## config.mk

```make
export PLATFORM = ihp-sg13g2
export DESIGN_NAME = iir_coef_ctrl
export DESIGN_NICKNAME = d
export VERILOG_FILES = /design/src/rtl/iir_coef_ctrl.sv
export SDC_FILE = /design/constraint.sdc
export NUM_CORES = 1
export LEC_CHECK = 0
export BUFFER_PORTS_ARGS = -buffer_cell sg13g2_buf_1
export CAP_MARGIN = 20
export CORE_MARGIN = 25
export CORE_UTILIZATION = 54
export CTS_CLUSTER_SIZE = 5
export DETAILED_ROUTE_END_ITERATION = 8
export PLACE_DENSITY_LB_ADDON = 0.08
export SLEW_MARGIN = 0
export SYNTH_ARGS = -nofsm -noshare
export SYNTH_HDL_FRONTEND = slang
export SYNTH_SLANG_ARGS = --single-unit
```

## constraint.sdc

```tcl
create_clock -name clk -period 5.8 [get_ports clk]
set_input_delay 0.87 -clock clk [delete_from_list [all_inputs] [get_ports clk]]
set_output_delay 0.87 -clock clk [all_outputs]
set_load 0.05 [all_outputs]
```

## src/rtl/iir_coef_ctrl.sv

```systemverilog
// Coefficient manager for one IIR core: host-written shadow bank, active bank
// swapped in only after the core has drained, plus the gate on the core input.
module iir_coef_ctrl #(
    parameter int DW     = 24,
    parameter int COEFW  = 18,
    parameter int COEFQ  = 16,
    parameter int ORDER  = 2,
    parameter int MAXINF = 1,
    localparam int N     = (ORDER + 1) * 2
) (
    input  logic                           clk,
    input  logic                           rst,
    input  logic                           wr_en,
    input  logic [$clog2(N)-1:0]           wr_addr,
    input  logic signed [COEFW-1:0]        wr_data,
    input  logic                           commit,
    output logic                           commit_busy,
    output logic                           commit_done,
    output logic                           wr_err,
    input  logic signed [DW-1:0]           s_axis_tdata,
    input  logic                           s_axis_tvalid,
    output logic                           s_axis_tready,
    output logic signed [DW-1:0]           m_axis_tdata,
    output logic                           m_axis_tvalid,
    input  logic                           m_axis_tready,
    input  logic                           core_tvalid,
    input  logic                           core_tready,
    output logic signed [N-1:0][COEFW-1:0] coefs,
    output logic                           inflight_err
);
    localparam int AW = $clog2(N);
    localparam int CW = $clog2(MAXINF + 1);
    localparam logic [COEFW-1:0] UNITY = COEFW'(1) << COEFQ;

    // state | meaning
    // RUN   | gate open, host writes accepted
    // DRAIN | gate closed, waiting for in-flight samples to leave the core
    // SWAP  | gate closed, active bank loads from shadow at end of cycle
    typedef enum logic [1:0] {RUN, DRAIN, SWAP} state_t;

    state_t                  state, state_nxt;
    logic [CW-1:0]           inflight;
    logic [N-1:0][COEFW-1:0] shadow;
    logic                    gate, in_hs, out_hs;
    logic                    addr_ok, wr_ok, wr_bad, commit_bad;

    always_ff @(posedge clk or posedge rst) begin
        if (rst) state <= RUN;
        else     state <= state_nxt;
    end

    always_comb begin
        state_nxt = state;
        case (state)
            RUN:     if (commit) state_nxt = DRAIN;
            DRAIN:   if (inflight == '0) state_nxt = SWAP;
            SWAP:    state_nxt = RUN;
            default: state_nxt = RUN;
        endcase
    end

    assign gate          = (state == RUN) && (inflight < CW'(MAXINF));
    assign m_axis_tdata  = s_axis_tdata;
    assign m_axis_tvalid = s_axis_tvalid && gate;
    assign s_axis_tready = m_axis_tready && gate;
    assign in_hs         = m_axis_tvalid && m_axis_tready;
    assign out_hs        = core_tvalid && core_tready;
    assign commit_busy   = (state != RUN);

    assign addr_ok    = ({1'b0, wr_addr} < (AW + 1)'(N));
    assign wr_ok      = wr_en && (state == RUN) && addr_ok;
    assign wr_bad     = wr_en && ((state != RUN) || !addr_ok);
    assign commit_bad = commit && (state != RUN);

    // Simultaneous in/out handshakes cancel; a lone decrement at zero is an underflow.
    always_ff @(posedge clk or posedge rst) begin
        if (rst) begin
            inflight     <= '0;
            inflight_err <= 1'b0;
        end else if (in_hs && !out_hs) begin
            inflight <= inflight + 1'b1;
        end else if (out_hs && !in_hs) begin
            if (inflight == '0) inflight_err <= 1'b1;
            else                inflight     <= inflight - 1'b1;
        end
    end

    always_ff @(posedge clk or posedge rst) begin
        if (rst) begin
            for (int i = 0; i < N; i++) begin
                shadow[i] <= (i == 0) ? UNITY : '0;
                coefs[i]  <= (i == 0) ? UNITY : '0;
            end
        end else begin
            for (int i = 0; i < N; i++) begin
                if (wr_ok && (wr_addr == AW'(i))) shadow[i] <= wr_data;
            end
            if (state == SWAP) coefs <= shadow;
        end
    end

    always_ff @(posedge clk or posedge rst) begin
        if (rst) begin
            commit_done <= 1'b0;
            wr_err      <= 1'b0;
        end else begin
            commit_done <= (state == SWAP);
            wr_err      <= wr_bad || commit_bad;
        end
    end
endmodule

```

## ihp-sg13g2_excerpts/config.mk

```make
# From ihp-sg13g2/config.mk (excerpt)
# A value set with ?= is a default, which the design's own settings replace.
export DONT_USE_CELLS += \
sg13g2_lgcp_1 \
sg13g2_sighold \
sg13g2_slgcp_1 \
sg13g2_dfrbp_2
export IO_PLACER_V ?= Metal2
export IO_PLACER_H ?= Metal3
export MIN_ROUTING_LAYER    ?= Metal2
export MAX_ROUTING_LAYER    ?= Metal5
```

## ihp-sg13g2_excerpts/tech.lef

```lef
# From ihp-sg13g2/lef/sg13g2_tech.lef (excerpt)
LAYER Metal1
  TYPE ROUTING ;
  DIRECTION HORIZONTAL ;
  PITCH 0.42 ;
  WIDTH 0.16 ;
END Metal1
LAYER Metal2
  TYPE ROUTING ;
  DIRECTION VERTICAL ;
  PITCH 0.48 ;
  WIDTH 0.20 ;
END Metal2
LAYER Metal3
  TYPE ROUTING ;
  DIRECTION HORIZONTAL ;
  PITCH 0.42 ;
  WIDTH 0.20 ;
END Metal3
LAYER Metal4
  TYPE ROUTING ;
  DIRECTION VERTICAL ;
  PITCH 0.48 ;
  WIDTH 0.20 ;
END Metal4
LAYER Metal5
  TYPE ROUTING ;
  DIRECTION HORIZONTAL ;
  PITCH 0.42 ;
  WIDTH 0.20 ;
END Metal5
# From ihp-sg13g2/lef/sg13g2_stdcell.lef (excerpt)
SITE CoreSite
  CLASS CORE ;
  SIZE 0.48 BY 3.78 ;
END CoreSite
```

## ihp-sg13g2_excerpts/setRC.tcl

```tcl
# From ihp-sg13g2/setRC.tcl (excerpt)
# Resistance in kohm and capacitance in pF, per um of wire. Final timing uses extracted values instead.
set_layer_rc -layer Metal2 -resistance 2.53519E-03 -capacitance 1.69121E-04
set_layer_rc -layer Metal3 -resistance 1.54329E-03 -capacitance 1.82832E-04
set_layer_rc -layer Metal4 -resistance 6.31424E-04 -capacitance 1.66454E-04
set_layer_rc -layer Metal5 -resistance 6.84051E-04 -capacitance 8.57431E-05
set_wire_rc -signal -resistance 2.07259E-03 -capacitance 1.73072E-04
set_wire_rc -clock -resistance 2.48603E-03 -capacitance 1.44812E-04
```

## ihp-sg13g2_excerpts/cells.lib

```liberty
/* Parts of the Liberty data used for synthesis and timing (excerpt, values as in the source).
   Cells: for some kinds of gate, the type with the most instances after synthesis of the first run.
   Some cells of the worst setup path after synthesis of the first run are included. Delay tables
   are given for some arcs of that path. Other cells, attributes and tables are omitted. */
/* ihp-sg13g2/lib/sg13g2_stdcell_typ_1p20V_25C.lib */
library (sg13g2_stdcell_typ_1p20V_25C) {
  delay_model : table_lookup;
  capacitive_load_unit (1,pf);
  leakage_power_unit : "1pW";
  time_unit : "1ns";
  voltage_unit : "1V";
  nom_temperature : 25;
  nom_voltage : 1.2;
  operating_conditions (sg13g2_stdcell_typ_1p20V_25C) {
    process : 1;
    temperature : 25;
    voltage : 1.2;
  }
  lu_table_template (TIMING_DELAY_7x7ds1) {
    variable_1 : input_net_transition;
    variable_2 : total_output_net_capacitance;
  }
  cell (sg13g2_and2_1) {
    area : 9.072;
    pin (X) {
      direction : "output";
      function : "(A*B)";
      max_capacitance : 0.3;
      timing () {
        related_pin : "A";
        timing_sense : positive_unate;
        timing_type : combinational;
        cell_rise (TIMING_DELAY_7x7ds1) {
          index_1 ("0.0186, 0.0966, 0.174, 0.3294, 0.6408, 1.263, 2.5074");
          index_2 ("0.001, 0.0234, 0.039, 0.0648, 0.108, 0.18, 0.3");
          values ( \
            "0.0662975, 0.135082, 0.178785, 0.250414, 0.370133, 0.569514, 0.901405", \
            "0.0984872, 0.168245, 0.211872, 0.283658, 0.403311, 0.603293, 0.934841", \
            "0.119611, 0.190195, 0.234048, 0.305842, 0.425474, 0.624939, 0.957404", \
            "0.149466, 0.222967, 0.266575, 0.337999, 0.457728, 0.657588, 0.989787", \
            "0.189275, 0.270038, 0.31354, 0.384691, 0.503639, 0.703789, 1.03538", \
            "0.24278, 0.336912, 0.380839, 0.4522, 0.570777, 0.769751, 1.10164", \
            "0.314294, 0.430414, 0.478318, 0.550556, 0.670703, 0.870141, 1.2022" \
          );
        }
      }
    }
    pin (A) {
      direction : "input";
      capacitance : 0.00254256;
    }
    pin (B) {
      direction : "input";
      capacitance : 0.00253612;
    }
  }
  cell (sg13g2_buf_1) {
    area : 7.2576;
    cell_leakage_power : 110.317;
    pin (X) {
      direction : "output";
      function : "A";
      max_capacitance : 0.3;
    }
    pin (A) {
      direction : "input";
      capacitance : 0.00226339;
    }
  }
  cell (sg13g2_dfrbpq_1) {
    area : 48.9888;
    cell_leakage_power : 510.516;
    pin (Q) {
      direction : "output";
      function : "IQ";
      max_capacitance : 0.3;
    }
    pin (CLK) {
      direction : "input";
      capacitance : 0.00276968;
    }
    pin (D) {
      direction : "input";
      capacitance : 0.00141962;
    }
    pin (RESET_B) {
      direction : "input";
      capacitance : 0.00508666;
    }
    ff (IQ,IQN) {
      clear : "RESET_B'";
      clocked_on : "CLK";
      next_state : "D";
    }
  }
  cell (sg13g2_inv_1) {
    area : 5.4432;
    cell_leakage_power : 63.0032;
    pin (Y) {
      direction : "output";
      function : "!(A)";
      max_capacitance : 0.3;
    }
    pin (A) {
      direction : "input";
      capacitance : 0.00286745;
    }
  }
  cell (sg13g2_mux2_1) {
    area : 18.144;
    cell_leakage_power : 246.339;
    pin (X) {
      direction : "output";
      function : "(!S*A0)+(S*A1)";
      max_capacitance : 0.3;
    }
    pin (A0) {
      direction : "input";
      capacitance : 0.00278055;
    }
    pin (A1) {
      direction : "input";
      capacitance : 0.00288461;
    }
    pin (S) {
      direction : "input";
      capacitance : 0.00505031;
    }
  }
}
```

---- Cells and area after synthesis of the first run, for the excerpt's cell types ----
cells by type
  cell type                      count  total area (sq um)
  dfrbpq_1                       222    10875.5
  mux2_1                         215    3901.0
  buf_1                          25     181.4
  inv_1                          6      32.7
  and2_1                         4      36.3
  types not in the excerpt (15)  47     558.8
  all cells                      519    15585.7

---- Worst setup path after synthesis of the first run, arc by arc ----
Ideal clock, no wire load.
launch
  path type ............................... input to output
  arrival at the input port ............... 0.8700 ns
arc by arc
  cell type  pins  edge in and out  slew at the input (ns)  fanout  load capacitance (pF)  arc delay (ns)
  and2_1     A->X  rise->rise       0.0000                  1       0.0500                 0.2014
end of the path
  data arrival time ....................... 1.0714 ns
  required time ........................... 4.9300 ns
  path slack .............................. 3.8586 ns

==> results of run 1 <==
==> sequential cells by signal (all words and copies together), names as in the netlist <==
signal and cells:
inflight 1, commit_done 1, wr_err 1, coefs 108, state 2, inflight_err 1
shadow 108
==> logic make-up after synthesis <==
logic type / Yosys count / share of synthesized area
buffers and inverters: 54 / 0.03481
muxes: 215 / 0.2503
AOI/OAI and AO/OA: 5 / 0.003143
DFF: 222 / 0.6978
and+or+nand+nor: 23 / 0.01397
==> cell usage after synthesis <==
library cell,instances,share of area
buf_4,6,0.0056
buf_2,11,0.0064
nand2_1,3,0.0014
a21o_1,1,0.00081
nor2_1,3,0.0014
and4_1,2,0.0019
nor3_1,2,0.0012
a21oi_1,2,0.0012
inv_1,6,0.0021
nor2b_2,1,0.00081
nand3_1,3,0.0017
buf_8,6,0.0091
and2_1,4,0.0023
o21ai_1,2,0.0012
nor2_2,1,0.00070
dfrbpq_1,222,0.70
nor2b_1,2,0.0012
nand4_1,2,0.0014
buf_1,25,0.012
mux2_1,215,0.25
==> worst max-delay path: cells and delay by family, from the launching register on <==
kind          cells  cell delay (ns)
buf+inv           5             1.23
flops             1             0.23
mux               1             0.21
simple gates      1             0.31
==> routing by layer <==
layer	part of all wire	vias up
Metal1	-	2430
Metal2	0.51	2214
Metal3	0.48	32
Metal4	0.0044	0
Metal5	0	-
==> worst paths after layout <==
kind	from	slack, ns	cells past startpoint	to
worst min register to register	shadow[16]	0.28	2	coefs[16]
worst max-delay path	state[1]	3.70	7	coefs[92]
worst max register to register	state[1]	3.70	7	coefs[92]
worst min-delay path	shadow[16]	0.28	2	coefs[16]
max in group asynchronous	rst	3.74	7	coefs[11]
min in group asynchronous	rst	0.89	2	coefs[71]
==> layout make-up <==
class	instances	area (um2)
Inverter	6	32.66
Multi-Input combinational cell	243	4168
Sequential cell	222	10880
Clock buffer	58	2413
Timing Repair Buffer	207	1502
Fill cell	1157	9190
==> cells in the final DEF, fill, tap and decap left out, types with 3 or more instances in the layout <==
cell type and count:
nor2_1 3, buf_8 10, nand3_1 3, nand2_1 3, buf_16 48, dfrbpq_1 222
buf_1 207, and2_1 4, inv_1 6, mux2_1 215
==> power groups by stage <==
stage	clock network (uW)	registers [uW]	logic [uW]
CTS	1850	3390	1590
global placement	0	3380	1560
finish	1840	3380	1560
floorplan	0	3910	678
global route	1910	3440	1660
detailed placement	0	3400	1580
==> through the flow <==
| stage | util | hold WS (ns) | total power (uW) | instance area (um2) |
|---|---|---|---|---|
| after detailed placement | 0.5883 | 0.2751 | 4976 | 16580 |
| after CTS | 0.6739 | 0.2835 | 6830 | 18990 |
| final | 0.6739 | 0.2814 | 6773 | 18990 |
| after global routing | 0.6739 | 0.2968 | 7005 | 18990 |
| after global placement | 0.5883 | 0.2713 | 4941 | 16580 |
| after floorplan | - | 0.2560 | 4589 | 15590 |
==> key figures, run 1 <==
Layout
  • Non-filler cells, final: 736
  • ANT cells: 0
  • Final nets: 787
  • Area grow syn2layout: 21.85%
  • Layout cell share with drive strength beyond 1: 0.08152

Worst setup path
  • Critical Path Most Common Cell: buf_1
  • Setup CP Type: reg2reg
  • Crit path launch type: flop
  • Max stage delay cell, worst path: nor2b_1
  • Max stage delay on crit path: 0.31 ns
  • Crit end category: flop
  • CP Cell Sequence: nor2b_1 -> buf_1 -> buf_1 -> buf_1 -> buf_1 -> buf_1 -> mux2_1
  • Crit-path max FO: 8
  • Required time of the critical path: 5.99 ns
  • Critical path arrival: 2.29 ns

Power
  • Cell area power density: 356.7 nW/um2
  • Net Sw Frac: 0.2546
  • Net switching power: 1724 uW
  • Clock share of power: 0.271
  • Maximum vdd drop: 3.809 mV
  • Leak: 0.7509 uW
  • Sequential share of power: 0.499
  • Power share of the combinational group: 0.230
  • Int Pwr: 5048 uW

CTS
  • Worst-path clk slew: 0.02 ns
  • H-Tree Depth: 3
  • # hold bufs at CTS: 0
  • Clock sink total: 222
  • CTS tree: done
  • Root buffer cell: buf_8
  • Clk buf depth: 3
  • Later-pin clock latency in the skew report: 0.31 ns
  • Total CTS buffers: 54
  • Post CTS Setup Buffer Count: 0
  • Post-cts resize count: 0

Synthesis
  • Synthesized area: 15,590 um2
  • Cell count after synthesis: 519
  • Seq/Total Area, Yosys: 0.6978
  • Distinct cells, synth: 20
  • Yosys reg bits: 222
  • Synthesized Nets: 572
  • Syn. warnings: 1
  • Mean Syn Cell Area: 30.03 um2

Run
  • # Max-Cap Violations: 0

Global routing
  • Metal2 GRT Util: 0.1745
  • Global Route Usage Sum: 0.07441
  • First-pass GRT wire length: 40.82 mm
  • Initial antenna violation count: 0
  • Metal3 usage: 0.1268
  • Global route overflow: 0
  • GRT Metal4 Usage: 0.001187
  • Vias in the first global route: 5,458
  • Gr busiest metal: Metal2
  • Largest net degree at the start of global routing: 9

Routing
  • DRC Markers: 0
  • Routed len/inst: 36.71 um
  • Metal4 WL: 120 um
  • Initial DRC Count: 156
  • Via density: 6.353
  • Total wire length: 27.02 mm
  • Metal3 Wirelength: 13.08 mm
  • Initial DRT Pass Iterations: 4
  • Post-route Metal2 wirelength: 13.82 mm
  • Via Count: 4,676
  • Post-DRT Antenna Nets: 0

Timing
  • Sum Neg Setup Slack: 0 ns
  • Fmax: 475.2 MHz
  • Worst Skew: 0.004514 ns
  • Tcrit/Tclk final: 0.3629
  • RSZ-0062 raised after global routing: false
  • Max-slew violations: 0
  • Max transition margin: 0.7990
  • Endpoints failing setup: 0
  • Final setup margin: 3.695 ns
  • Final Hold Fails: 0
  • Max-fanout violation count: 0
  • Fin crit period: 2.105 ns
  • Worst Max-Slew Pin Slew: 0.5041 ns

Hold path
  • Type of the worst min-delay path: reg2reg

Run status
  • Run status: finished clean

Floorplanning
  • Well Taps: 0
  • # IOs: 191
  • Core Area: 28,180 um2
  • Cell Rows: 44
  • DIE AREA: 48,350 um2
  • Chip Width: 219.9 um
  • Die Span Y: 219.9 um
  • Starting Density: 0.5531

Place
  • Port buffer count: 142
  • Post-DP HPWL: 20.40 mm
  • Inst Count DP: 678
  • Pre-CTS setup slack: 3.410 ns
  • GPL Wtd Cong: 0.5468
No activity file was read; power rests on OpenSTA's default activity.
==> run 2, diff against run 1 <==
Settings changed: CORE_UTILIZATION 54 to 49.
Clock period 5.8 ns to 1.85 ns, I/O delays scaled along.
==> run 2 against run 1 <==
Clock skew about the same. Fmax increased by 49%. Via count decreased by 0.53%. Critical path type unchanged. Critical endpoint is now coefs[34]. Highest routed layer unchanged.
==> key figures, run 2 (synthesis results as in run 1) <==
Place
  • Port buffer count: 142 (unchanged)
  • Post-DP HPWL: 21.15 mm (+3.6%)
  • Inst Count DP: 688 (+1.5%)
  • GPL Wtd Cong: 0.5418 (-0.91%)

Worst setup path
  • Crit path buf inv count: 2 (-3)
  • Crit. path cell count: 4 (-3)
  • Crit-path max FO: 8 (unchanged)
  • Reg2reg path depth: 4 (-3)
  • Crit end category: flop
  • Critical path arrival: 1.59 ns (-0.70 ns)
  • Reg2reg start: state[1]
  • Setup CP Type: reg2reg
  • Required time of the critical path: 2.03 ns (-3.96 ns)
  • Crit path launch: state[1]
  • Max stage delay on crit path: 0.38 ns (+0.07 ns)
  • Crit path launch type: flop
  • Max stage delay cell, worst path: nor2b_1
  • CP Cell Sequence: nor2b_1 -> buf_2 -> buf_1 -> mux2_1
  • Worst path top cell family by delay: buffers and inverters

CTS
  • Later-pin clock latency in the skew report: 0.31 ns (about the same)
  • Total CTS buffers: 54 (unchanged)
  • Post CTS Setup Buffer Count: 0 (unchanged)
  • H-Tree Depth: 3 (unchanged)
  • Clk buf depth: 3 (unchanged)
  • Post-cts resize count: 0 (unchanged)
  • Root buffer cell: buf_8
  • Worst-path clk slew: 0.02 ns (about the same)
  • CTS tree: done
  • # hold bufs at CTS: 0 (unchanged)
  • Clock sink total: 222 (unchanged)

Floorplanning
  • Starting Density: 0.5047 (-0.04835)
  • # IOs: 191 (unchanged)
  • DIE AREA: 52,140 um2 (+7.8%)
  • Die Span Y: 228.3 um (+3.8%)
  • Chip Width: 228.3 um (+3.8%)
  • Cell Rows: 46 (+4.5%)
  • Well Taps: 0 (unchanged)
  • Core Area: 30,880 um2 (+9.6%)

Timing
  • Worst Max-Slew Pin Slew: 0.4108 ns (-0.09334 ns)
  • Max-slew violations: 0 (unchanged)
  • RSZ-0062 raised after global routing: false
  • Endpoints failing setup: 0 (unchanged)
  • Fin crit period: 1.410 ns (-0.6946 ns)
  • Hold_ws: 0.1672 ns (-0.1142 ns)
  • Fmax: 709.2 MHz (+49%)
  • Max-fanout violation count: 0 (unchanged)
  • Final Hold Fails: 0 (unchanged)
  • Worst Skew: 0.004418 ns (-0.00009576 ns)
  • Max transition margin: 0.8362 (+0.03723)
  • Tcrit/Tclk final: 0.7622 (+0.3993)
  • Sum Neg Setup Slack: 0 ns (unchanged)

Hold path
  • Hold Startpoint: commit
  • Worst hold stages: 3 (+1)
  • Type of the worst min-delay path: in2reg

Routing
  • Post-DRT Antenna Nets: 0 (unchanged)
  • Initial DRT Pass Iterations: 4 (unchanged)
  • Routed len/inst: 37.37 um (+1.8%)
  • Total wire length: 27.88 mm (+3.2%)
  • Post-route Metal2 wirelength: 13.91 mm (+0.71%)
  • Via Count: 4,651 (-0.53%)
  • Metal3 Wirelength: 13.88 mm (+6.1%)
  • Via density: 6.235 (-1.9%)
  • DRC Markers: 0 (unchanged)
  • Initial DRC Count: 183 (+17%)
  • Metal4 WL: 81 um (-33%)

Global routing
  • Global Route Usage Sum: 0.07113 (-0.003281)
  • First-pass GRT wire length: 41.47 mm (+1.6%)
  • Initial antenna violation count: 0 (unchanged)
  • Largest net degree at the start of global routing: 9 (unchanged)
  • Global route overflow: 0 (unchanged)
  • Vias in the first global route: 5,493 (+0.64%)

Layout
  • Top flop regs: coefs x108, shadow x108, state x2
  • Non-filler cells, final: 746 (+1.4%)
  • Layout cell share with drive strength beyond 1: 0.09786 (+0.01633)
  • Final nets: 797 (+1.3%)
  • Commonest non-fill, non-tap cell in the layout: dfrbpq_1
  • Area grow syn2layout: 22.81%
  • Most frequent cells in the layout: dfrbpq_1 (222), mux2_1 (215), buf_1 (205)
  • ANT cells: 0 (unchanged)

Run
  • # Max-Cap Violations: 0 (unchanged)

Power
  • Leak: 0.9104 uW (+21%)
  • Cell area power density: 1111 nW/um2 (+210%)
  • Maximum vdd drop: 13.34 mV (+250%)

Run status
  • Run status: finished clean
-- run 2: area by class of cell --
| class | count | area [um2] |
|---|---|---|
| inverters | 6 | 38.10 |
| multi-input cells | 243 | 4168 |
| repair buffers | 217 | 1646 |
| fillers | 1369 | 11740 |
| clock buffers | 58 | 2413 |
| flip-flops and latches | 222 | 10880 |
-- run 2: layer usage --
layer   share of wire  global-route usage  vias to the layer above
Metal1              -                   -                     2453
Metal2           0.50              0.1593                     2180
Metal3           0.50              0.1272                       18
Metal4         0.0029            0.001014                        0
Metal5              0                   0                        -
-- run 2: path summary, 6_finish.rpt --
kind	to	slack, ns
worst max-delay path	coefs[34]	0.44
worst min-delay path	state[0]	0.17
worst max register to register	coefs[34]	0.44
worst min register to register	inflight_err	0.28
max in group asynchronous	coefs[62]	1.04
min in group asynchronous	coefs[20]	0.22
-- run 2: power by group --
group	internal, uW	switching, uW
clock network	4130	1620
registers	9760	807
logic	1980	2960
-- run 2: through the flow --
step | area, um2 | utilization | power, uW | setup slack, ns
floorplan | 15590 | - | 14300 | 0.3888
global placement | 16730 | 0.5417 | 15570 | 0.3822
CTS | 19140 | 0.6198 | 21470 | 0.4088
detailed placement | 16730 | 0.5417 | 15670 | 0.3266
global route | 19140 | 0.6198 | 22060 | 0.3056
finish | 19140 | 0.6198 | 21260 | 0.4400
-- run 2: worst min-delay path, stage by stage --
cell and delay, ns:
buf_1 0.06, nand2_1 0.04, a21oi_1 0.05
==> run 3, diff against run 2 <==
Settings changed: ABC_AREA set to 1.
Clock period 1.85 ns to 1.25 ns, I/O delays scaled along.
==> run 3 against run 2 <==
Clock-buffer cell count unchanged. Clock power up 48%. Global-route usage up 0.92 points. Highest routed layer unchanged.
==> key figures, run 3 <==
Run status
  • Run status: finished clean

Worst setup path
  • CP Cell Sequence: nor2_2 -> buf_2 -> and3_1 -> buf_2
  • Setup slack, reg-to-reg: 0.12 ns (-0.32 ns)
  • Max stage delay cell, worst path: dfrbpq_1
  • Crit-path max FO: 5 (-3)
  • Crit path launch type: flop
  • Setup CP Type: reg2out
  • Critical Path Most Common Cell: buf_2
  • Required time of the critical path: 1.06 ns (-0.97 ns)
  • Crit end category: primary output
  • Crit path buf inv count: 2 (unchanged)
  • Worst path top cell family by delay: buffers and inverters
  • Critical path arrival: 0.95 ns (-0.64 ns)
  • Max stage delay on crit path: 0.20 ns (-0.18 ns)

Synthesis
  • Seq/Total Area, Yosys: 0.6626 (-0.03517)
  • Synthesized area: 16,410 um2 (+5.3%)
  • Synth Flop Type: dfrbpq_1
  • Synth cell count leaders: dfrbpq_1 (222), nand2_1 (183), mux2_1 (107)
  • Distinct cells, synth: 19 (-5.0%)
  • Count leader, synth: dfrbpq_1
  • Syn. warnings: 1 (unchanged)
  • Yosys reg bits: 222 (unchanged)
  • Synthesized Nets: 800 (+40%)
  • Synth top area cells: dfrbpq_1 (66%), mux2_1 (12%), nand2_1 (8.1%)
  • Post-synth top area share: 0.6626 (-0.03517)
  • Leading area contributor after synthesis: dfrbpq_1
  • Cell count after synthesis: 747 (+44%)
  • Mean Syn Cell Area: 21.97 um2 (-27%)

Global routing
  • First-pass GRT wire length: 49.41 mm (+19%)
  • Global Route Usage Sum: 0.08032 (+0.009190)
  • Global route overflow: 0 (unchanged)
  • Largest net degree at the start of global routing: 9 (unchanged)
  • Metal3 usage: 0.1278 (+0.0006116)
  • Vias in the first global route: 6,444 (+17%)
  • Metal2 GRT Util: 0.1990 (+0.03970)
  • GRT Metal4 Usage: 0.002162 (+0.001147)
  • Gr busiest metal: Metal2
  • Initial antenna violation count: 0 (unchanged)

Timing
  • Sum Neg Setup Slack: 0 ns (unchanged)
  • Endpoints failing setup: 0 (unchanged)
  • Worst Skew: 0.005796 ns (+0.001378 ns)
  • Fmax: 877.5 MHz
  • Max-slew violations: 0 (unchanged)
  • Final Hold Fails: 0 (unchanged)
  • RSZ-0062 raised after global routing: false
  • Tcrit/Tclk final: 0.9117
  • Max-fanout violation count: 0 (unchanged)
  • Fin crit period: 1.140 ns
  • Max transition margin: 0.8840 (+0.04779)
  • Hold_ws: 0.06530 ns (-0.1019 ns)
  • Worst Max-Slew Pin Slew: 0.2909 ns (-0.1198 ns)

CTS
  • # hold bufs at CTS: 0 (unchanged)
  • H-Tree Depth: 3 (unchanged)
  • Clk buf depth: 3 (unchanged)
  • Later-pin clock latency in the skew report: 0.31 ns (about the same)
  • Worst-path clk slew: 0.02 ns (about the same)
  • Root buffer cell: buf_8
  • Clock sink total: 222 (unchanged)
  • Total CTS buffers: 54 (unchanged)
  • CTS tree: done

Place
  • Port buffer count: 142 (unchanged)
  • GPL Wtd Cong: 0.5322 (-1.8%)
  • Post-DP HPWL: 24.80 mm (+17%)

Floorplanning
  • Well Taps: 0 (unchanged)
  • # IOs: 191 (unchanged)
  • Die Span Y: 233.0 um (+2.0%)
  • Cell Rows: 48 (+4.3%)
  • Core Area: 33,090 um2 (+7.2%)
  • Chip Width: 233.0 um (+2.0%)
  • Starting Density: 0.4959 (-0.008757)
  • DIE AREA: 54,300 um2 (+4.1%)

Routing
  • Total wire length: 32.77 mm (+18%)
  • Via density: 5.980 (-4.1%)
  • DRC Markers: 0 (unchanged)
  • Initial DRT Pass Iterations: 4 (unchanged)
  • Routed len/inst: 32.71 um (-12%)
  • Via Count: 5,992 (+29%)
  • Post-DRT Antenna Nets: 0 (unchanged)
  • Initial DRC Count: 233 (+27%)

Layout
  • Final nets: 1,053 (+32%)
  • ANT cells: 0 (unchanged)
  • Most frequent cells in the layout: dfrbpq_1 (222), buf_1 (214), nand2_1 (183)
  • Top flop regs: coefs x108, shadow x108, state x2
  • Commonest non-fill, non-tap cell in the layout: dfrbpq_1
  • Layout cell share with drive strength beyond 1: 0.1507 (+0.05284)
  • Area grow syn2layout: 23.61%

Run
  • # Max-Cap Violations: 0 (unchanged)

Power
  • Cell area power density: 1495 nW/um2 (+35%)
  • Leak: 0.9622 uW (+5.7%)
  • Maximum vdd drop: 51.44 mV (+290%)

Hold path
  • Type of the worst min-delay path: in2reg
==> run 3: cells by family after synthesis <==
family,after synthesis,share of synthesized area
AOI/OAI and AO/OA,39,0.02156
buffers and inverters,93,0.05450
DFF,222,0.6626
and+or+nand+nor,286,0.1430
muxes,107,0.1183
==> run 3: report_power, final <==
group / internal [uW] / switching [uW]
sequential: 14000 / 1150
combinational: 2610 / 4070
clock: 6120 / 2420
==> run 3: what timing repair did <==
action | CTS | global route
resized for setup | 2 | 6
pin swaps | 1 | 0
endpoints found under the setup margin | 3 | 26
setup buffers | 1 | 0
==> run 3: area by class of cell <==
class / count / area, um2
Clock buffer: 58 / 2413
Fill cell: 1616 / 12810
Inverter: 28 / 165.1
Multi-Input combinational cell: 432 / 4647
Sequential cell: 222 / 10880
Timing Repair Buffer: 262 / 2188
==> run 3: worst reg2reg max path, delay by kind of cell, from the launching register on <==
family / cells / stage delay [ns]
buf+inv: 3 / 0.32
flops: 1 / 0.20
simple gates: 5 / 0.48
==> run 3: stage by stage <==
stage / total power (uW) / area [um2] / cells / util / worst slack (ns)
2_1_floorplan: 19900 / 16430 / 747 / - / 0.3068
3_3_place_gp: 21720 / 17820 / 941 / 0.5384 / 0.04580
3_5_place_dp: 21900 / 17830 / 943 / 0.5388 / 0.04197
4_1_cts: 30540 / 20270 / 1002 / 0.6126 / 0.03308
5_1_grt: 31470 / 20290 / 1002 / 0.6130 / 0.008317
6_report: 30330 / 20290 / 1002 / 0.6130 / 0.1104
==> run 3: per-layer routing <==
layer / wire length, um / share of wire
Metal2: 17580 / 0.54
Metal3: 14470 / 0.44
Metal4: 715 / 0.022
Metal5: 0 / 0
==> run 3: worst paths after layout <==
path / from / to / depth (start not counted)
hold reg to reg: inflight_err / inflight_err / 1
setup / recovery: state[0] / s_axis_tready / 4
hold / removal: commit / wr_err / 3
setup reg to reg: state[0] / shadow[80] / 8
max in group asynchronous: rst / state[0] / 5
min in group asynchronous: rst / shadow[77] / 3
